This design was run with a modified .lib file in place of the original IHP SG13G2 PDK's. Gate delays, capacitances and power were changed (see the excerpt below), so these are not the results of the original IHP SG13G2. The PDK's .lef, .gds and wire RC files are unchanged.

### src/rtl/memory_access_pkg.sv
// Shared definitions for the ME pipeline stage: widths, port FSM state codes,
// word-alignment mask and the completion record handed to the ME register.
package memory_access_pkg;

    localparam int unsigned XLEN  = 32;
    localparam int unsigned REG_W = 5;

    // Clearing the low two bits yields the word address presented to memory.
    localparam logic [XLEN-1:0] DMEM_WORD_ALIGN = 32'hFFFF_FFFC;

    typedef enum logic [1:0] {
        IDLE  = 2'd0,
        BUSY  = 2'd1,
        HOLD  = 2'd2,
        DRAIN = 2'd3
    } dmemState_t;

    // Result of a completed ME-stage op; err forces the register write off.
    typedef struct packed {
        logic [XLEN-1:0] data;
        logic            err;
    } meResult_t;

    function automatic logic isWordAligned(input logic [XLEN-1:0] addr);
        return (addr & ~DMEM_WORD_ALIGN) == '0;
    endfunction

endpackage

### src/rtl/memory_access_dmem_port_fsm.sv
// Data-memory port controller for the ME stage.
// Issues one req/ack transaction per load/store, holds address/data stable
// while DMemReq is high, times out after TIMEOUT request cycles, buffers load
// data while the pipeline is held and drains a flushed access to completion.
// Ports:
//   clk, reset_n          clock, async active-low reset
//   flush, AnyStall       pipeline control
//   Result_EX, WrDat_EX   address / store data from the EX register
//   MemToReg_EX/MemWrite_EX  op is a load / store
//   DMem*                 data-memory req/ack port
//   Stall_ME              access pending (combinational)
//   MemErr                sticky misalignment / timeout flag
//   opDone, opResult      op at EX completes this cycle and its result
module memory_access_dmem_port_fsm
    import memory_access_pkg::*;
#(
    parameter int unsigned TIMEOUT = 16,
    parameter int unsigned TO_W    = 5
) (
    input  logic            clk,
    input  logic            reset_n,
    input  logic            flush,
    input  logic            AnyStall,
    input  logic [XLEN-1:0] Result_EX,
    input  logic [XLEN-1:0] WrDat_EX,
    input  logic            MemToReg_EX,
    input  logic            MemWrite_EX,
    output logic            DMemReq,
    output logic            DMemWe,
    output logic [XLEN-1:0] DMemAddr,
    output logic [XLEN-1:0] DMemWrDat,
    input  logic            DMemAck,
    input  logic [XLEN-1:0] DMemRdDat,
    output logic            Stall_ME,
    output logic            MemErr,
    output logic            opDone,
    output meResult_t       opResult
);

    dmemState_t      state, stateNext;
    logic [TO_W-1:0] cnt, cntNext;
    logic            reqNext, weNext, errNext;
    logic [XLEN-1:0] addrNext, wrDatNext;
    logic [XLEN-1:0] rbuf, rbufNext;
    logic            rbufErr, rbufErrNext;

    logic            acc, aligned, timeoutHit, busyDone;
    logic [XLEN-1:0] ackData;

    assign acc        = MemToReg_EX | MemWrite_EX;
    assign aligned    = isWordAligned(Result_EX);
    assign timeoutHit = (cnt == TO_W'(TIMEOUT - 1));
    assign busyDone   = DMemAck | timeoutHit;
    // A store completes with its address as the ME result.
    assign ackData    = DMemWe ? Result_EX : DMemRdDat;

    // State and port registers
    always_ff @(posedge clk or negedge reset_n) begin
        if (!reset_n) begin
            state     <= IDLE;
            cnt       <= '0;
            DMemReq   <= 1'b0;
            DMemWe    <= 1'b0;
            DMemAddr  <= '0;
            DMemWrDat <= '0;
            MemErr    <= 1'b0;
            rbuf      <= '0;
            rbufErr   <= 1'b0;
        end else begin
            state     <= stateNext;
            cnt       <= cntNext;
            DMemReq   <= reqNext;
            DMemWe    <= weNext;
            DMemAddr  <= addrNext;
            DMemWrDat <= wrDatNext;
            MemErr    <= errNext;
            rbuf      <= rbufNext;
            rbufErr   <= rbufErrNext;
        end
    end

    // Next-state, completion and stall decode
    always_comb begin
        stateNext   = state;
        cntNext     = cnt;
        reqNext     = DMemReq;
        weNext      = DMemWe;
        addrNext    = DMemAddr;
        wrDatNext   = DMemWrDat;
        errNext     = MemErr;
        rbufNext    = rbuf;
        rbufErrNext = rbufErr;
        opDone      = 1'b0;
        opResult    = '0;
        Stall_ME    = 1'b0;

        unique case (state)
            IDLE: begin
                if (acc && !aligned) begin
                    opDone   = 1'b1;
                    opResult = '{data: '0, err: 1'b1};
                    if (!flush) errNext = 1'b1;
                end else if (acc) begin
                    Stall_ME = 1'b1;
                    if (!flush) begin
                        stateNext = BUSY;
                        cntNext   = '0;
                        reqNext   = 1'b1;
                        weNext    = MemWrite_EX;
                        addrNext  = Result_EX & DMEM_WORD_ALIGN;
                        wrDatNext = WrDat_EX;
                    end
                end else begin
                    opDone   = 1'b1;
                    opResult = '{data: Result_EX, err: 1'b0};
                end
            end

            BUSY: begin
                cntNext = cnt + TO_W'(1);
                // Stall drops on the completing cycle so AnyStall then reflects only other stages.
                Stall_ME = !busyDone;
                if (busyDone) begin
                    opDone   = 1'b1;
                    opResult = DMemAck ? '{data: ackData, err: 1'b0}
                                       : '{data: '0, err: 1'b1};
                    reqNext  = 1'b0;
                    if (!DMemAck) errNext = 1'b1;
                    if (flush || !AnyStall) begin
                        stateNext = IDLE;
                    end else begin
                        stateNext   = HOLD;
                        rbufNext    = opResult.data;
                        rbufErrNext = opResult.err;
                    end
                end else if (flush) begin
                    stateNext = DRAIN;
                end
            end

            HOLD: begin
                if (flush) begin
                    stateNext = IDLE;
                end else if (!AnyStall) begin
                    opDone    = 1'b1;
                    opResult  = '{data: rbuf, err: rbufErr};
                    stateNext = IDLE;
                end
            end

            DRAIN: begin
                // Flushed access: keep the bus transaction alive, discard its data.
                Stall_ME = 1'b1;
                cntNext  = cnt + TO_W'(1);
                if (busyDone) begin
                    reqNext   = 1'b0;
                    stateNext = IDLE;
                    if (!DMemAck) errNext = 1'b1;
                end
            end

            default: stateNext = IDLE;
        endcase
    end

endmodule

### src/rtl/memory_access.sv
// ME pipeline stage: runs loads/stores from the EX register on the req/ack
// data-memory port and produces the ME register for writeback and bypass.
// Ports:
//   clk, reset_n                 clock, async active-low reset
//   flush, AnyStall              pipeline clear / global hold
//   Result_EX, WrDat_EX, WriteReg_EX, RegWrite_EX, MemToReg_EX, MemWrite_EX
//                                EX pipeline register
//   DMemReq/We/Addr/WrDat/Ack/RdDat   data-memory port
//   ResultRdDat_ME, WriteReg_ME, RegWrite_ME   ME pipeline register
//   Stall_ME                     access pending
//   MemErr                       sticky misalignment / timeout flag
module memory_access
    import memory_access_pkg::*;
#(
    parameter int unsigned TIMEOUT = 16,
    parameter int unsigned TO_W    = 5
) (
    input  logic             clk,
    input  logic             reset_n,
    input  logic             flush,
    input  logic             AnyStall,
    input  logic [XLEN-1:0]  Result_EX,
    input  logic [XLEN-1:0]  WrDat_EX,
    input  logic [REG_W-1:0] WriteReg_EX,
    input  logic             RegWrite_EX,
    input  logic             MemToReg_EX,
    input  logic             MemWrite_EX,
    output logic             DMemReq,
    output logic             DMemWe,
    output logic [XLEN-1:0]  DMemAddr,
    output logic [XLEN-1:0]  DMemWrDat,
    input  logic             DMemAck,
    input  logic [XLEN-1:0]  DMemRdDat,
    output logic [XLEN-1:0]  ResultRdDat_ME,
    output logic [REG_W-1:0] WriteReg_ME,
    output logic             RegWrite_ME,
    output logic             Stall_ME,
    output logic             MemErr
);

    logic      opDone;
    meResult_t opResult;

    memory_access_dmem_port_fsm #(
        .TIMEOUT (TIMEOUT),
        .TO_W    (TO_W)
    ) u_dmemPortFsm (
        .clk         (clk),
        .reset_n     (reset_n),
        .flush       (flush),
        .AnyStall    (AnyStall),
        .Result_EX   (Result_EX),
        .WrDat_EX    (WrDat_EX),
        .MemToReg_EX (MemToReg_EX),
        .MemWrite_EX (MemWrite_EX),
        .DMemReq     (DMemReq),
        .DMemWe      (DMemWe),
        .DMemAddr    (DMemAddr),
        .DMemWrDat   (DMemWrDat),
        .DMemAck     (DMemAck),
        .DMemRdDat   (DMemRdDat),
        .Stall_ME    (Stall_ME),
        .MemErr      (MemErr),
        .opDone      (opDone),
        .opResult    (opResult)
    );

    // ME pipeline register: flush beats load, stall holds
    always_ff @(posedge clk or negedge reset_n) begin
        if (!reset_n) begin
            ResultRdDat_ME <= '0;
            WriteReg_ME    <= '0;
            RegWrite_ME    <= 1'b0;
        end else if (flush) begin
            ResultRdDat_ME <= '0;
            WriteReg_ME    <= '0;
            RegWrite_ME    <= 1'b0;
        end else if (!AnyStall && opDone) begin
            ResultRdDat_ME <= opResult.data;
            WriteReg_ME    <= WriteReg_EX;
            RegWrite_ME    <= RegWrite_EX & ~opResult.err;
        end
    end

endmodule
### config.mk
export PLATFORM = ihp-sg13g2
export DESIGN_NAME = memory_access
export DESIGN_NICKNAME = d
export VERILOG_FILES = /design/src/rtl/memory_access_pkg.sv /design/src/rtl/memory_access_dmem_port_fsm.sv /design/src/rtl/memory_access.sv
export SDC_FILE = /design/constraint.sdc
export NUM_CORES = 1
export LEC_CHECK = 0
export BUFFER_PORTS_ARGS = -buffer_cell sg13g2_buf_1
export CORE_UTILIZATION = 40
export DETAILED_ROUTE_END_ITERATION = 6
export GPL_TIMING_DRIVEN = 0
export LIB_FILES = /design/modified/sg13g2_stdcell_typ_1p20V_25C.lib
export MAX_ROUTING_LAYER = Metal4
export PLACE_DENSITY = 0.67
export SKIP_CTS_REPAIR_TIMING = 1
export SLEW_MARGIN = 20
export SYNTH_ARGS = -nofsm -noshare
export SYNTH_HDL_FRONTEND = slang
export SYNTH_SLANG_ARGS = --single-unit
### constraint.sdc
create_clock -name clk -period 1.4 [get_ports clk]
set_clock_uncertainty 0.2 [all_clocks]
set_input_delay 0.14 -clock clk [delete_from_list [all_inputs] [get_ports clk]]
set_output_delay 0.14 -clock clk [all_outputs]
set_load 0.02 [all_outputs]
### ihp-sg13g2_excerpts/config.mk
# Some lines of ihp-sg13g2/config.mk
# The design's config.mk overrides what is set with ?=.
export DONT_USE_CELLS += \
sg13g2_lgcp_1 \
sg13g2_sighold \
sg13g2_slgcp_1 \
sg13g2_dfrbp_2
export CORE_MARGIN ?= 17.5
export PLACE_DENSITY ?= 0.65
export MIN_ROUTING_LAYER    ?= Metal2
export MAX_ROUTING_LAYER    ?= Metal5
### ihp-sg13g2_excerpts/tech.lef
# Some lines of ihp-sg13g2/lef/sg13g2_tech.lef
LAYER Metal2
  TYPE ROUTING ;
  DIRECTION VERTICAL ;
  PITCH 0.48 ;
  WIDTH 0.20 ;
END Metal2
LAYER Metal3
  TYPE ROUTING ;
  DIRECTION HORIZONTAL ;
  PITCH 0.42 ;
  WIDTH 0.20 ;
END Metal3
LAYER Metal4
  TYPE ROUTING ;
  DIRECTION VERTICAL ;
  PITCH 0.48 ;
  WIDTH 0.20 ;
END Metal4
LAYER Metal5
  TYPE ROUTING ;
  DIRECTION HORIZONTAL ;
  PITCH 0.42 ;
  WIDTH 0.20 ;
END Metal5
# Some lines of ihp-sg13g2/lef/sg13g2_stdcell.lef
SITE CoreSite
  CLASS CORE ;
  SIZE 0.48 BY 3.78 ;
END CoreSite
### ihp-sg13g2_excerpts/setRC.tcl
# Some lines of ihp-sg13g2/setRC.tcl
# Resistance in kohm and capacitance in pF, per um of wire. Final timing uses extracted values instead.
set_layer_rc -layer Metal2 -resistance 2.53519E-03 -capacitance 1.69121E-04
set_layer_rc -layer Metal3 -resistance 1.54329E-03 -capacitance 1.82832E-04
set_layer_rc -layer Metal4 -resistance 6.31424E-04 -capacitance 1.66454E-04
set_layer_rc -layer Metal5 -resistance 6.84051E-04 -capacitance 8.57431E-05
set_wire_rc -signal -resistance 2.07259E-03 -capacitance 1.73072E-04
set_wire_rc -clock -resistance 2.48603E-03 -capacitance 1.44812E-04
### ihp-sg13g2_excerpts/modified/cells.lib
/* modified .lib (not the original values) */
/* An excerpt, not the whole library; the values are the modified ones that the flow read. It holds,
   for a selection of cell families, the type with the most instances after synthesis (run 1). Some
   cells of the worst setup path after layout (run 1) are included. Delay tables are given for some
   arcs of that path, cut to the rows and columns near its slews and loads. Of an arc's conditions,
   only those that set its delay on the path are kept. The other tables are samples, cut to their
   first index points. Other cells, attributes and tables are omitted. */
/* /design/modified/sg13g2_stdcell_typ_1p20V_25C.lib (modified) */
library (sg13g2_stdcell_typ_1p20V_25C) {
  delay_model : table_lookup;
  capacitive_load_unit (1,pf);
  leakage_power_unit : "1pW";
  time_unit : "1ns";
  voltage_unit : "1V";
  input_threshold_pct_fall : 50;
  input_threshold_pct_rise : 50;
  nom_voltage : 1.2;
  output_threshold_pct_fall : 50;
  output_threshold_pct_rise : 50;
  slew_lower_threshold_pct_fall : 20;
  slew_lower_threshold_pct_rise : 20;
  slew_upper_threshold_pct_fall : 80;
  slew_upper_threshold_pct_rise : 80;
  power_lut_template (POWER_7x7ds1) {
    variable_1 : input_transition_time;
    variable_2 : total_output_net_capacitance;
  }
  lu_table_template (TIMING_DELAY_7x7ds1) {
    variable_1 : input_net_transition;
    variable_2 : total_output_net_capacitance;
  }
  power_lut_template (passive_POWER_7x1ds1) {
    variable_1 : input_transition_time;
  }
  cell (sg13g2_a221oi_1) {
    area : 14.5152;
    cell_leakage_power : 71.0352;
    pin (Y) {
      direction : "output";
      function : "!((A1*A2)+(B1*B2)+C1)";
      max_capacitance : 0.3;
      timing () {
        related_pin : "A1";
        timing_sense : negative_unate;
        timing_type : combinational;
        cell_rise (TIMING_DELAY_7x7ds1) {
          index_1 ("0.0186, 0.0966");
          index_2 ("0.001, 0.0234, 0.039");
          values ( \
            "0.0832962, 0.239733, 0.347038", \
            "0.105407, 0.263484, 0.371056" \
          );
        }
      }
      internal_power () {
        related_pin : "C1";
        rise_power (POWER_7x7ds1) {
          index_1 ("0.0186, 0.0966, 0.174");
          index_2 ("0.001, 0.0234, 0.039");
          values ( \
            "0.00349054, 0.00378321, 0.00378418", \
            "0.00335634, 0.00355937, 0.00359176", \
            "0.00348241, 0.00356401, 0.00353603" \
          );
        }
      }
    }
    pin (A1) {
      direction : "input";
      capacitance : 0.00207658;
    }
    pin (A2) {
      direction : "input";
      capacitance : 0.00210173;
    }
    pin (B1) {
      direction : "input";
      capacitance : 0.00204717;
    }
    pin (B2) {
      direction : "input";
      capacitance : 0.00211441;
    }
    pin (C1) {
      direction : "input";
      capacitance : 0.00199913;
    }
  }
  cell (sg13g2_and2_1) {
    area : 9.072;
    cell_leakage_power : 99.0792;
    pin (X) {
      direction : "output";
      function : "(A*B)";
      max_capacitance : 0.3;
    }
    pin (A) {
      direction : "input";
      capacitance : 0.0021866;
    }
    pin (B) {
      direction : "input";
      capacitance : 0.00218106;
    }
  }
  cell (sg13g2_and2_2) {
    area : 10.8864;
    pin (X) {
      direction : "output";
      function : "(A*B)";
      max_capacitance : 0.6;
      timing () {
        related_pin : "B";
        timing_sense : positive_unate;
        timing_type : combinational;
        cell_rise (TIMING_DELAY_7x7ds1) {
          index_1 ("0.0186, 0.0966, 0.174");
          index_2 ("0.001, 0.0468, 0.078");
          values ( \
            "0.0639225, 0.121521, 0.154102", \
            "0.0887896, 0.146911, 0.179531", \
            "0.10701, 0.16643, 0.199087" \
          );
        }
      }
    }
    pin (A) {
      direction : "input";
      capacitance : 0.00218323;
    }
    pin (B) {
      direction : "input";
      capacitance : 0.00219577;
    }
  }
  cell (sg13g2_buf_1) {
    area : 7.2576;
    cell_leakage_power : 78.3251;
    pin (X) {
      direction : "output";
      function : "A";
      max_capacitance : 0.3;
    }
    pin (A) {
      direction : "input";
      capacitance : 0.00212759;
    }
  }
  cell (sg13g2_buf_2) {
    area : 9.072;
    pin (X) {
      direction : "output";
      function : "A";
      max_capacitance : 0.6;
      timing () {
        related_pin : "A";
        timing_sense : positive_unate;
        timing_type : combinational;
        cell_rise (TIMING_DELAY_7x7ds1) {
          index_1 ("0.0186, 0.0966");
          index_2 ("0.001, 0.0468");
          values ( \
            "0.0426119, 0.0959135", \
            "0.0710664, 0.125189" \
          );
        }
      }
    }
    pin (A) {
      direction : "input";
      capacitance : 0.0024621;
    }
  }
  cell (sg13g2_dfrbpq_1) {
    area : 48.9888;
    cell_leakage_power : 352.256;
    pin (Q) {
      direction : "output";
      function : "IQ";
      max_capacitance : 0.3;
    }
    pin (CLK) {
      direction : "input";
      capacitance : 0.00193878;
      internal_power () {
        rise_power (passive_POWER_7x1ds1) {
          index_1 ("0.0186, 0.0966, 0.174");
          values ( \
            "0.00972118, 0.00938124, 0.00940447" \
          );
        }
      }
    }
    pin (D) {
      direction : "input";
      capacitance : 0.000993734;
    }
    pin (RESET_B) {
      direction : "input";
      capacitance : 0.00356066;
    }
    ff (IQ,IQN) {
      clear : "RESET_B'";
      clocked_on : "CLK";
      next_state : "D";
    }
  }
  cell (sg13g2_dfrbpq_2) {
    area : 50.8032;
    pin (Q) {
      direction : "output";
      function : "IQ";
      max_capacitance : 0.6;
      timing () {
        related_pin : "CLK";
        timing_sense : non_unate;
        timing_type : rising_edge;
        cell_fall (TIMING_DELAY_7x7ds1) {
          index_1 ("0.0186, 0.0966");
          index_2 ("0.001, 0.0468");
          values ( \
            "0.130101, 0.178752", \
            "0.159411, 0.208006" \
          );
        }
      }
    }
    pin (CLK) {
      direction : "input";
      capacitance : 0.00194534;
    }
    pin (D) {
      direction : "input";
      capacitance : 0.000996296;
    }
    pin (RESET_B) {
      direction : "input";
      capacitance : 0.0035915;
    }
    ff (IQ,IQN) {
      clear : "RESET_B'";
      clocked_on : "CLK";
      next_state : "D";
    }
  }
  cell (sg13g2_inv_1) {
    area : 5.4432;
    cell_leakage_power : 54.1828;
    pin (Y) {
      direction : "output";
      function : "!(A)";
      max_capacitance : 0.3;
      timing () {
        related_pin : "A";
        timing_sense : negative_unate;
        timing_type : combinational;
        cell_rise (TIMING_DELAY_7x7ds1) {
          index_1 ("0.0186, 0.0966");
          index_2 ("0.001, 0.0234, 0.039");
          values ( \
            "0.0166574, 0.0687665, 0.103791", \
            "0.0322651, 0.103177, 0.139597" \
          );
        }
      }
    }
    pin (A) {
      direction : "input";
      capacitance : 0.00295347;
    }
  }
  cell (sg13g2_mux2_1) {
    area : 18.144;
    cell_leakage_power : 140.413;
    pin (X) {
      direction : "output";
      function : "(!S*A0)+(S*A1)";
      max_capacitance : 0.3;
      timing () {
        related_pin : "S";
        timing_sense : negative_unate;
        timing_type : combinational;
        when : "(A0 * !A1)";
        cell_fall (TIMING_DELAY_7x7ds1) {
          index_1 ("0.174, 0.3294");
          index_2 ("0.001, 0.0234");
          values ( \
            "0.172007, 0.230646", \
            "0.199166, 0.257889" \
          );
        }
      }
      internal_power () {
        related_pin : "S";
        rise_power (POWER_7x7ds1) {
          index_1 ("0.0186, 0.0966");
          index_2 ("0.001, 0.0234, 0.039");
          values ( \
            "0.0108014, 0.0112543, 0.011287", \
            "0.0106927, 0.0111226, 0.0111921" \
          );
        }
      }
    }
    pin (A0) {
      direction : "input";
      capacitance : 0.00272494;
    }
    pin (A1) {
      direction : "input";
      capacitance : 0.00282692;
    }
    pin (S) {
      direction : "input";
      capacitance : 0.0049493;
    }
  }
  cell (sg13g2_nand2_1) {
    area : 7.2576;
    cell_leakage_power : 38.1854;
    pin (Y) {
      direction : "output";
      function : "!(A*B)";
      max_capacitance : 0.3;
      timing () {
        related_pin : "A";
        timing_sense : negative_unate;
        timing_type : combinational;
        cell_rise (TIMING_DELAY_7x7ds1) {
          index_1 ("0.0186, 0.0966, 0.174");
          index_2 ("0.001, 0.0234, 0.039");
          values ( \
            "0.0297606, 0.113787, 0.170426", \
            "0.0572543, 0.169662, 0.228321", \
            "0.0709749, 0.213933, 0.279599" \
          );
        }
      }
    }
    pin (A) {
      direction : "input";
      capacitance : 0.00253962;
    }
    pin (B) {
      direction : "input";
      capacitance : 0.00262075;
    }
  }
  cell (sg13g2_nor3_1) {
    area : 9.072;
    cell_leakage_power : 80.8215;
    pin (Y) {
      direction : "output";
      function : "!(A+B+C)";
      max_capacitance : 0.3;
    }
    pin (A) {
      direction : "input";
      capacitance : 0.00310131;
    }
    pin (B) {
      direction : "input";
      capacitance : 0.00311293;
    }
    pin (C) {
      direction : "input";
      capacitance : 0.00298572;
    }
  }
  cell (sg13g2_nor3_2) {
    area : 16.3296;
    pin (Y) {
      direction : "output";
      function : "!(A+B+C)";
      max_capacitance : 0.6;
      timing () {
        related_pin : "B";
        timing_sense : negative_unate;
        timing_type : combinational;
        cell_rise (TIMING_DELAY_7x7ds1) {
          index_1 ("0.0186, 0.0966");
          index_2 ("0.001, 0.0468");
          values ( \
            "0.0653445, 0.272089", \
            "0.090136, 0.301473" \
          );
        }
      }
    }
    pin (A) {
      direction : "input";
      capacitance : 0.00593248;
    }
    pin (B) {
      direction : "input";
      capacitance : 0.00592435;
    }
    pin (C) {
      direction : "input";
      capacitance : 0.00573901;
    }
  }
  cell (sg13g2_o21ai_1) {
    area : 9.072;
    cell_leakage_power : 69.652;
    pin (Y) {
      direction : "output";
      function : "!((A1+A2)*B1)";
      max_capacitance : 0.3;
      timing () {
        related_pin : "A1";
        timing_sense : negative_unate;
        timing_type : combinational;
        cell_rise (TIMING_DELAY_7x7ds1) {
          index_1 ("0.0186, 0.0966");
          index_2 ("0.001, 0.0234, 0.039");
          values ( \
            "0.0661731, 0.221391, 0.327674", \
            "0.0943948, 0.253472, 0.360035" \
          );
        }
      }
    }
    pin (A1) {
      direction : "input";
      capacitance : 0.00249495;
    }
    pin (A2) {
      direction : "input";
      capacitance : 0.00247204;
    }
    pin (B1) {
      direction : "input";
      capacitance : 0.00237513;
    }
  }
  cell (sg13g2_or2_1) {
    area : 9.072;
    cell_leakage_power : 62.0433;
    pin (X) {
      direction : "output";
      function : "(A+B)";
      max_capacitance : 0.3;
      timing () {
        related_pin : "A";
        timing_sense : positive_unate;
        timing_type : combinational;
        cell_rise (TIMING_DELAY_7x7ds1) {
          index_1 ("0.0186, 0.0966");
          index_2 ("0.001, 0.0234, 0.039");
          values ( \
            "0.0738404, 0.160267, 0.217164", \
            "0.122525, 0.209637, 0.266603" \
          );
        }
      }
    }
    pin (A) {
      direction : "input";
      capacitance : 0.00261688;
    }
    pin (B) {
      direction : "input";
      capacitance : 0.00243495;
    }
  }
  cell (sg13g2_tielo) {
    area : 7.2576;
    cell_leakage_power : 44.543;
    pin (L_LO) {
      direction : "output";
      function : "0";
    }
  }
  cell (sg13g2_xor2_1) {
    area : 14.5152;
    cell_leakage_power : 175.576;
    pin (X) {
      direction : "output";
      function : "(A^B)";
      max_capacitance : 0.3;
      timing () {
        related_pin : "A";
        timing_sense : non_unate;
        timing_type : combinational;
        cell_rise (TIMING_DELAY_7x7ds1) {
          index_1 ("0.0186, 0.0966, 0.174");
          index_2 ("0.001, 0.0234");
          values ( \
            "0.0546154, 0.17732", \
            "0.0812258, 0.208103", \
            "0.0975105, 0.234016" \
          );
        }
      }
    }
    pin (A) {
      direction : "input";
      capacitance : 0.0042515;
    }
    pin (B) {
      direction : "input";
      capacitance : 0.00380035;
    }
  }
}
The following results are with the modified .lib, not the original.
Use of the excerpt's cells after synthesis (run 1)

Cells by type:

| library cell                  | count | area of all instances (sq um) |
|---|---|---|
| dfrbpq_1                      | 143   | 7005.4 |
| mux2_1                        | 95    | 1723.7 |
| inv_1                         | 69    | 375.6 |
| a221oi_1                      | 65    | 943.5 |
| o21ai_1                       | 40    | 362.9 |
| nand2_1                       | 40    | 290.3 |
| nor3_1                        | 34    | 308.4 |
| or2_1                         | 32    | 290.3 |
| buf_1                         | 31    | 225.0 |
| buf_2                         | 16    | 145.2 |
| nor3_2                        | 3     | 49.0 |
| xor2_1                        | 3     | 43.5 |
| and2_1                        | 3     | 27.2 |
| tielo                         | 1     | 7.3 |
| types not in the excerpt (21) | 97    | 1094.0 |
| all cells                     | 672   | 12891.2 |

Cell delays on the worst setup path of the routed design (run 1)

Extracted parasitics: loads include the wires, and delays are computed at the effective capacitance, not at the whole load.

Path type: reg2reg
Clock arrival at the launching flip-flop: 0.2543 ns

Arc by arc:

| library cell | arc      | transitions  | input wire delay (ns) | slew at the input (ns) | load capacitance (pF) | cell delay (ns) |
|---|---|---|---|---|---|---|
| dfrbpq_2     | CLK to Q | rise to fall | 0.0000                | 0.0174                 | 0.0170                | 0.1465 |
| buf_16       | A to X   | fall to fall | 0.0002                | 0.0303                 | 0.0232                | 0.0552 |
| buf_8        | A to X   | fall to fall | 0.0001                | 0.0157                 | 0.0511                | 0.0599 |
| nor3_2       | B to Y   | fall to rise | 0.0007                | 0.0253                 | 0.0173                | 0.1411 |
| nor2b_2      | B_N to Y | rise to rise | 0.0003                | 0.1438                 | 0.0084                | 0.1553 |
| and2_2       | B to X   | rise to rise | 0.0001                | 0.0556                 | 0.0187                | 0.0978 |
| buf_1        | A to X   | rise to rise | 0.0005                | 0.0415                 | 0.0037                | 0.0511 |
| buf_2        | A to X   | rise to rise | 0.0000                | 0.0194                 | 0.0224                | 0.0675 |
| buf_1        | A to X   | rise to rise | 0.0002                | 0.0419                 | 0.0572                | 0.1664 |
| mux2_1       | S to X   | rise to fall | 0.0005                | 0.1802                 | 0.0061                | 0.1865 |

Data arrival time: 1.3844 ns
Required time: 1.3764 ns
Path slack: -0.0079 ns

The following results are with the modified .lib, not the original.
==> flow_summary.toml, run 1 <==
[floorplanning]
die_w_um = 215
coreArea_sq_um = 31800
dieArea_sq_um = 46000
rows = 47
boundaryPins = 215
die_y_um = 215
initial_core_util_pct = 40.5
num_tap_cells = 0

[critical_path]
crit_fanout = 8
path_class = "reg -> reg"
crit_arrival_ns = 1.38
cp-start-kind = "flip-flop"
r2r_slack_ns = -0.008
worst_setup_path_end_kind = "flip-flop"
crit_required_ns = 1.38

[sta]
drv_slew = 0
hold_viol = 1
worstMarginPinSlew_ns = 0.219
finalSetupViolations = 4
fmax_ghz = 0.710
relSlewSlack_pct = 91.3
period_minus_slack_ns = 1.41
fanout_violations = 1
timing.setup.tns_ns = -0.0152
holdWs_ns = -0.00814
rsz0062_at_grt = "true"
fin_ws_ns = -0.00794
finalCritPeriodShare_pct = 101

[synth]
synth.area.top_cells = "dfrbpq_1 (54%), mux2_1 (13%), a221oi_1 (7.3%), inv_1 (2.9%), o21ai_1 (2.8%)"
synth_most_common_cell = "dfrbpq_1"
synthCells = 672
synth_top_area_share_pct = 54.3
yosys_warnings = 1
synth_seq_cells = 143
syn-mean-instance-area_sq_um = 19.2
synth_ff_type = "dfrbpq_1"
ys_seq_area_share_pct = 54.3
synth_top_cell_by_area = "dfrbpq_1"
synthDistinctLibCells = 35
syn-cell-area_sq_um = 12900
ys_top_cells_by_count = "dfrbpq_1 (143), mux2_1 (95), inv_1 (69), a221oi_1 (65)"

[layout]
instances_no_fill = 1148
post-route-util_pct = 59.1
fill_cells = 1627
n_antenna_cell = 0
drive_gt1_share_pct = 10.4
area_growth_pct = 45.9
finish.net_count = 1244

[global_route]
antenna_found_initial = 0
grt_pass1_vias = 6684
grt_pass1_wl_um = 49200
grt_max_degree = 17
grt_usage_pct = 13.2
grt_overflow = 0

[job]
drv_cap = 0

[route]
metal3_length_um = 17000
wl_metal4_um = 980
wl_per_cell_um = 31.6
ant_nets = 0
route.detailed.drc = 0
totalWireLength_um = 36300
dr.first_iter.drc_count = 396
metal2_length_um = 18300
viasPerCell = 5.90
vias = 6771
first_pass_iters = 4

[cts]
clockBufferDepth = 3
clockRootBuffer = "buf_8"
cts_inserted_buffers = 49
clkSinkCount = 143
htree_levels = 5
clkTransAtPathRegs_ns = 0.02
clkLatencyLatePin_ns = 0.27
cts_tree = "built"

[placement]
port-buffer-count = 210
gp_congestion = 0.680
place.detailed.hpwl_um = 26300
dp.cells = 958

[hold_path]
hold_path.class = "in -> reg"

[power_and_ir_drop]
peakVddDrop_uv = 9650
power.density_nw_per_um2 = 791
leakage_nw = 724
power_mw = 14.9

[status]
violations = "negative hold slack, max-fanout violations, negative setup slack"
status = "finished with violations"
kinds of logic (layout without fill, tap and decap cells):
logic type / Yosys count / after routing / synth area share [%]
compound gates: 123 / 123 / 11.5
xor+xnor: 4 / 4 / 0.450
buf+inv: 128 / 603 / 7.94
flops: 143 / 143 / 54.3
mux: 95 / 95 / 13.4
other cells: 1 / 2 / 0.0563
simple gates: 178 / 178 / 12.3
critical path: stages (launching register included):
cell      delay [ns]
dfrbpq_2        0.15
buf_16          0.06
buf_8           0.06
nor3_2          0.14
nor2b_2         0.16
and2_2          0.10
buf_1           0.05
buf_2           0.07
buf_1           0.17
mux2_1          0.19
placed cells by master, fill, tap and decap left out, types with 2 or more instances in the layout:
master / synthesis / final
buf_8: 8 / 50
dlygate4sd3_1: 0 / 108
nor2_1: 8 / 8
dfrbpq_2: 0 / 3
dfrbpq_1: 143 / 140
nor2b_2: 1 / 2
inv_1: 69 / 67
xor2_1: 3 / 3
mux2_1: 95 / 95
a221oi_1: 65 / 65
o21ai_1: 40 / 40
a22oi_1: 2 / 2
nor4_1: 2 / 2
nor3_2: 3 / 3
nand3_1: 37 / 37
buf_16: 1 / 19
nand2_1: 40 / 40
tielo: 1 / 2
or2_1: 32 / 32
buf_1: 31 / 322
a21o_1: 2 / 2
buf_4: 3 / 13
nand2b_2: 2 / 2
buf_2: 16 / 22
nor3_1: 34 / 34
nand2b_1: 8 / 8
a21oi_1: 13 / 13
and2_1: 3 / 2
state kept, by name, indices dropped and copies added, names as in the netlist:
register                 cells
WriteReg_ME                  5
u_dmemPortFsm.state          2
ResultRdDat_ME              32
u_dmemPortFsm.DMemWrDat     32
RegWrite_ME                  1
u_dmemPortFsm.rbufErr        1
u_dmemPortFsm.DMemReq        1
u_dmemPortFsm.DMemWe         1
u_dmemPortFsm.MemErr         1
u_dmemPortFsm.rbuf          32
u_dmemPortFsm.DMemAddr      30
u_dmemPortFsm.cnt            5
area by class of cell:
cell class                      count  area (sq um)  area share, %
Buffer                             58           677           3.60
Timing Repair Buffer              412          4240           22.5
Sequential cell                   143          7010           37.3
Tie cell                            2          14.5         0.0772
Multi-Input combinational cell    400          4860           25.8
Inverter                           69           394           2.09
Clock buffer                       64          1610           8.58
power by group:
| group | total [mW] | switching (mW) | internal [mW] |
|---|---|---|---|
| logic | 2.68 | 1.20 | 1.49 |
| registers | 6.28 | 0.308 | 5.97 |
| clock network | 5.92 | 1.34 | 4.57 |
| total | 14.9 | 2.85 | 12.0 |
through the flow:
| stage | hold slack (ns) | area, sq um | setup WS (ns) |
|---|---|---|---|
| after global routing | 0.00992 | 18800 | -0.0556 |
| final | -0.00814 | 18800 | -0.00794 |
| after floorplan | -0.00875 | 12900 | 0.235 |
| after CTS | -0.222 | 16600 | -0.531 |
| after detailed placement | 0.00457 | 15000 | -0.525 |
| after global placement | 0.000727 | 14400 | -1.17 |
worst paths after layout:
path / start / end / depth (start not counted)
min in group asynchronous: reset_n / u_dmemPortFsm.DMemWrDat[25] / 3
max in group asynchronous: reset_n / u_dmemPortFsm.DMemAddr[31] / 5
worst max-delay path: u_dmemPortFsm.state[1] / u_dmemPortFsm.DMemWrDat[8] / 9
worst min-delay path: DMemAck / u_dmemPortFsm.rbuf[31] / 4
worst max register to register: u_dmemPortFsm.state[1] / u_dmemPortFsm.DMemWrDat[8] / 9
worst min register to register: u_dmemPortFsm.rbufErr / u_dmemPortFsm.rbufErr / 2
routing by layer:
metal / vias up / part of all wire [%] / GRT usage [%]
Metal5: - / 0 / -
Metal2: 3179 / 50 / 21.8
Metal3: 159 / 47 / 16.6
Metal1: 3433 / - / -
Metal4: 0 / 2.7 / 0.115
Power figures use the tool's default switching activity.
==> run 2, diff against run 1 <==
--- a/config.mk
+++ b/config.mk
@@ -5,14 +5,13 @@
 export SDC_FILE = /design/constraint.sdc
 export NUM_CORES = 1
 export LEC_CHECK = 0
+export ABC_CLOCK_PERIOD_IN_PS = 1400
 export BUFFER_PORTS_ARGS = -buffer_cell sg13g2_buf_1
 export CORE_UTILIZATION = 40
 export DETAILED_ROUTE_END_ITERATION = 6
-export GPL_TIMING_DRIVEN = 0
 export LIB_FILES = /design/modified/sg13g2_stdcell_typ_1p20V_25C.lib
 export MAX_ROUTING_LAYER = Metal4
 export PLACE_DENSITY = 0.67
-export SKIP_CTS_REPAIR_TIMING = 1
 export SLEW_MARGIN = 20
 export SYNTH_ARGS = -nofsm -noshare
 export SYNTH_HDL_FRONTEND = slang
The following results are with the modified .lib, not the original.
==> run 2 against run 1 <==
Compared with the run above:
- the run ends with max-fanout violations unresolved
- combinational power is 5% lower
- maximum frequency increased by 4.6%
- register-to-register slack improved by 0.09 ns
- largest cell class unchanged
==> flow_summary.toml, run 2 (synthesis results as in run 1) <==
[global_route]
antenna_found_initial = 0
grt_usage_pct = 13.3
grt_pass1_wl_um = 50500
grt_overflow = 0
grt_pass1_vias = 6969
grt_max_degree = 17

[layout]
seqCellArea_sq_um = 7010
area_growth_pct = 42.5
drive_gt1_share_pct = 8.75
multi_input_area_sq_um = 4880
largestRegisters = "ResultRdDat_ME (32), u_dmemPortFsm.DMemWrDat (32), u_dmemPortFsm.rbuf (32)"
layout_common_cells = "buf_1 (328), dfrbpq_1 (139), dlygate4sd3_1 (109)"
finish.net_count = 1228
fill_cells = 1629
instances_no_fill = 1132
n_antenna_cell = 0
final_common_cell = "buf_1"

[power_and_ir_drop]
power.density_nw_per_um2 = 803
power_switching_mw = 2.82
leakage_nw = 738
internal_power_mw = 11.9
p_seq_share_pct = 42.7
pwr-share-clk_pct = 40.1
switching_share_pct = 19.1
combinationalPowerShare_pct = 17.2
peakVddDrop_uv = 7870

[sta]
rsz0062_at_grt = "true"
finalCritPeriodShare_pct = 96.2
holdWs_ns = 0.00302
period_minus_slack_ns = 1.35
relSlewSlack_pct = 90.1
finalSetupViolations = 0
fanout_violations = 1
timing.setup.tns_ns = 0
worstMarginPinSlew_ns = 0.247
fmax_ghz = 0.743
hold_viol = 0
drv_slew = 0
fin_ws_ns = 0.0538

[route]
highest_layer = "Metal4"
metal2_length_um = 17700
wl_per_cell_um = 29.4
ant_nets = 0
totalWireLength_um = 33300
vias = 6571
viasPerCell = 5.80
dr.first_iter.drc_count = 354
first_pass_iters = 5
wl_metal4_um = 754
route.detailed.drc = 0
metal3_length_um = 14800

[critical_path]
crit_required_ns = 1.36
path_class = "in -> reg"
path_cells = "dlygate4sd3_1 > buf_1 > nor2_2 > nor3_2 > nor2b_1 > and2_1 > buf_2 > buf_1 > mux2_1"
crit_family = "buffers and inverters"
worst_path_max_delay_cell = "dlygate4sd3_1"
critical_path_buf_inv_count = 4
cpMostUsedCell = "buf_1"
crit_arrival_ns = 1.31
r2r_slack_ns = 0.08
worst_setup_path_end_kind = "flip-flop"
cp-start-kind = "primary input"
crit_fanout = 7
cp_slowest_stage_delay_ns = 0.27

[job]
drv_cap = 0

[cts]
clkLatencyLatePin_ns = 0.26
clockBufferDepth = 3
cts_tree = "built"
clockRootBuffer = "buf_8"
clkTransAtPathRegs_ns = 0.02
htree_levels = 5
clkSinkCount = 143
cts_inserted_buffers = 49

[floorplanning]
initial_core_util_pct = 40.5
coreArea_sq_um = 31800
rows = 47
die_w_um = 215
boundaryPins = 215
dieArea_sq_um = 46000
num_tap_cells = 0
die_y_um = 215

[status]
status = "finished with violations"
violations = "max-fanout violations"

[hold_path]
hold_path.class = "in -> reg"

[placement]
port-buffer-count = 212
dp_slack_ns = 0.0299
place.detailed.hpwl_um = 23200
gp_congestion = 0.706
dp.cells = 935
[run 2: worst paths after layout]
check / start / endpoint / cells past startpoint
worst max register to register: u_dmemPortFsm.cnt[3] / ResultRdDat_ME[0] / 9
min in group asynchronous: reset_n / u_dmemPortFsm.rbuf[29] / 3
worst max-delay path: MemWrite_EX / u_dmemPortFsm.DMemAddr[26] / 9
worst min register to register: u_dmemPortFsm.rbufErr / u_dmemPortFsm.rbufErr / 2
max in group asynchronous: reset_n / u_dmemPortFsm.DMemAddr[9] / 4
worst min-delay path: DMemAck / u_dmemPortFsm.rbuf[25] / 4
[run 2: cell type report]
cell class,count,area share (%)
flip-flops and latches,143,38.2
multi-input cells,400,26.5
repair buffers,454,24.4
clock buffers,64,8.78
inverters,69,2.06
tie cells,2,0.0790
[run 2: power by group through the flow]
| stage | clock, mW | combinational (mW) | sequential (mW) |
|---|---|---|---|
| final | 5.91 | 2.54 | 6.31 |
| after CTS | 5.94 | 2.45 | 6.29 |
| after floorplan | 0 | 1.08 | 6.56 |
| after detailed placement | 0 | 2.17 | 6.31 |
| after global placement | 0 | 2.14 | 6.29 |
| after global routing | 6.16 | 2.76 | 6.38 |
[run 2: through the flow]
stage	util (%)	area (sq um)	total power, mW
after floorplan	-	12900	7.64
after global placement	46.1	14700	8.43
after detailed placement	46.1	14700	8.48
after CTS	57.1	18200	14.7
after global routing	57.8	18400	15.3
final	57.8	18400	14.8
[run 2: what timing repair did]
item,4_1_cts,5_1_grt
setup buffers,9,19
setup endpoints to repair,1,52
gates resized for setup,10,15
endpoints found under the hold margin,134,0
pin swaps,2,8
hold buffers,109,0
[run 2: per-layer routing]
metal,global-route usage [%],up-vias
Metal3,15.1,140
Metal5,-,-
Metal2,23.9,3025
Metal4,0.308,0
Metal1,-,3406
[run 2: tightest hold or removal path: stages]
cell     delay, ns
buf_1         0.07
buf_1         0.11
nand3_1       0.07
o21ai_1       0.04
==> run 3, diff against run 2 <==
--- a/config.mk
+++ b/config.mk
@@ -5,8 +5,9 @@
 export SDC_FILE = /design/constraint.sdc
 export NUM_CORES = 1
 export LEC_CHECK = 0
-export ABC_CLOCK_PERIOD_IN_PS = 1400
+export ABC_CLOCK_PERIOD_IN_PS = 1300
 export BUFFER_PORTS_ARGS = -buffer_cell sg13g2_buf_1
+export CORE_MARGIN = 20
 export CORE_UTILIZATION = 40
 export DETAILED_ROUTE_END_ITERATION = 6
 export LIB_FILES = /design/modified/sg13g2_stdcell_typ_1p20V_25C.lib
==> constraint.sdc (replaced) <==
create_clock -name clk -period 1.3 [get_ports clk]
set_clock_uncertainty 0.2 [all_clocks]
set_input_delay 0.13 -clock clk [delete_from_list [all_inputs] [get_ports clk]]
set_output_delay 0.13 -clock clk [all_outputs]
set_load 0.02 [all_outputs]
The following results are with the modified .lib, not the original.
==> run 3 against run 2 <==
Compared with the run above:
- the flow still finishes with violations (max-fanout violations)
- worst hold slack gained 0.013 ns
- total power grew 8.4%
- sequential cell count is the same
- worst setup slack lost 0.031 ns
- via count grew 2.4%
- non-clock buffer count grew 5
- routed wire length grew 3.6%
- die area grew 4.7%
- sequential power grew 7.9%
- cell count grew 0.44%
- combinational power grew 11%
- first-iteration DRC count grew 33%
- critical path type is now reg -> out
- largest power group unchanged
==> flow_summary.toml, run 3 (synthesis results as in run 1) <==
[status]
status = "finished with violations"
violations = "max-fanout violations"

[sta]
finalCritPeriodShare_pct = 98.2
fanout_violations = 1
finalSetupViolations = 0
relSlewSlack_pct = 91.3
timing.setup.tns_ns = 0
fmax_ghz = 0.783
rsz0062_at_grt = "true"
fin_ws_ns = 0.0230
hold_viol = 0
period_minus_slack_ns = 1.28
worstMarginPinSlew_ns = 0.218
drv_slew = 0

[layout]
fill_cells = 1517
area_growth_pct = 44.9
n_antenna_cell = 0
design_area_sq_um = 18700
post-route-util_pct = 60.0
drive_gt1_share_pct = 11.3
largestRegisters = "ResultRdDat_ME (32), u_dmemPortFsm.DMemWrDat (32), u_dmemPortFsm.rbuf (32)"
seqCellArea_sq_um = 7020
instances_no_fill = 1137
layout_common_cells = "buf_1 (311), dfrbpq_1 (137), dlygate4sd3_1 (107)"
multi_input_area_sq_um = 4900
finish.net_count = 1233
final_common_cell = "buf_1"

[job]
drv_cap = 0

[route]
metal2_length_um = 17500
metal3_length_um = 15800
ant_nets = 0
wl_metal4_um = 1220
totalWireLength_um = 34500
first_pass_iters = 4
viasPerCell = 5.92
wl_per_cell_um = 30.3
dr.first_iter.drc_count = 471
vias = 6727
route.detailed.drc = 0
highest_layer = "Metal4"

[cts]
cts_tree = "built"
clkLatencyLatePin_ns = 0.26
cts_inserted_buffers = 49
clockBufferDepth = 3
clockRootBuffer = "buf_8"
htree_levels = 5
clkSinkCount = 143
clkTransAtPathRegs_ns = 0.02

[placement]
place.detailed.hpwl_um = 24200
place_area_sq_um = 14900
dp_slack_ns = 0.00666
gp_congestion = 0.733
port-buffer-count = 212
dp.cells = 947

[floorplanning]
die_w_um = 220
die_y_um = 220
rows = 46
dieArea_sq_um = 48200
boundaryPins = 215
initial_core_util_pct = 41.4
num_tap_cells = 0
coreArea_sq_um = 31100

[global_route]
grt_usage_pct = 13.0
antenna_found_initial = 0
grt_max_degree = 17
grt_overflow = 0
grt_pass1_wl_um = 51900
grt_pass1_vias = 7203

[power_and_ir_drop]
leakage_nw = 702
power.density_nw_per_um2 = 856
peakVddDrop_uv = 11800

[critical_path]
path_class = "reg -> out"
crit_arrival_ns = 0.95
crit_required_ns = 0.97
crit_fanout = 2
cp-start-kind = "flip-flop"
worst_setup_path_end_kind = "output port"

[hold_path]
hold_path.class = "reg -> reg"
-- run 3: final cells by class --
class | instances | share of cell area [%]
Timing Repair Buffer | 459 | 25.4
Sequential cell | 143 | 37.6
Inverter | 69 | 2.05
Tie cell | 2 | 0.0777
Multi-Input combinational cell | 400 | 26.3
Clock buffer | 64 | 8.64
-- run 3: per-stage QoR --
step | hold WS, ns | total power, mW
6_report | 0.0162 | 16.0
5_1_grt | 0.0291 | 16.6
4_1_cts | 0.00175 | 15.9
3_5_place_dp | 0.00831 | 9.22
3_3_place_gp | -0.000759 | 9.18
2_1_floorplan | -0.00875 | 8.23
-- run 3: path summary, 6_finish.rpt --
path / slack (ns) / cells past startpoint / end / start
max in group asynchronous: 0.53 / 4 / u_dmemPortFsm.DMemWrDat[5] / reset_n
worst min-delay path: 0.02 / 2 / u_dmemPortFsm.rbufErr / u_dmemPortFsm.rbufErr
worst max register to register: 0.03 / 9 / ResultRdDat_ME[22] / u_dmemPortFsm.cnt[3]
worst max-delay path: 0.02 / 6 / Stall_ME / u_dmemPortFsm.cnt[3]
min in group asynchronous: 0.04 / 2 / u_dmemPortFsm.rbuf[10] / reset_n
worst min register to register: 0.02 / 2 / u_dmemPortFsm.rbufErr / u_dmemPortFsm.rbufErr
-- run 3: critical path, cell delays in order (launching register included) --
cell      delay (ns)
dfrbpq_2        0.14
nor2b_2         0.10
nand4_1         0.15
a22oi_1         0.14
buf_8           0.08
inv_4           0.02
buf_8           0.05
-- run 3: routing by layer --
layer,up-vias,global-route usage [%]
Metal1,3410,-
Metal2,3128,22.7
Metal3,189,15.3
Metal4,0,0.293
Metal5,-,-
-- run 3: repair_timing --
item,CTS,global route
hold buffers,107,0
setup buffers,5,19
endpoints found under the setup margin,9,77
endpoints found under the hold margin,135,0
pin swaps,3,17
resized for setup,9,39
-- run 3: power breakdown --
group	internal [mW]	switching, mW
clock network	4.92	1.45
registers	6.44	0.375
logic	1.56	1.25
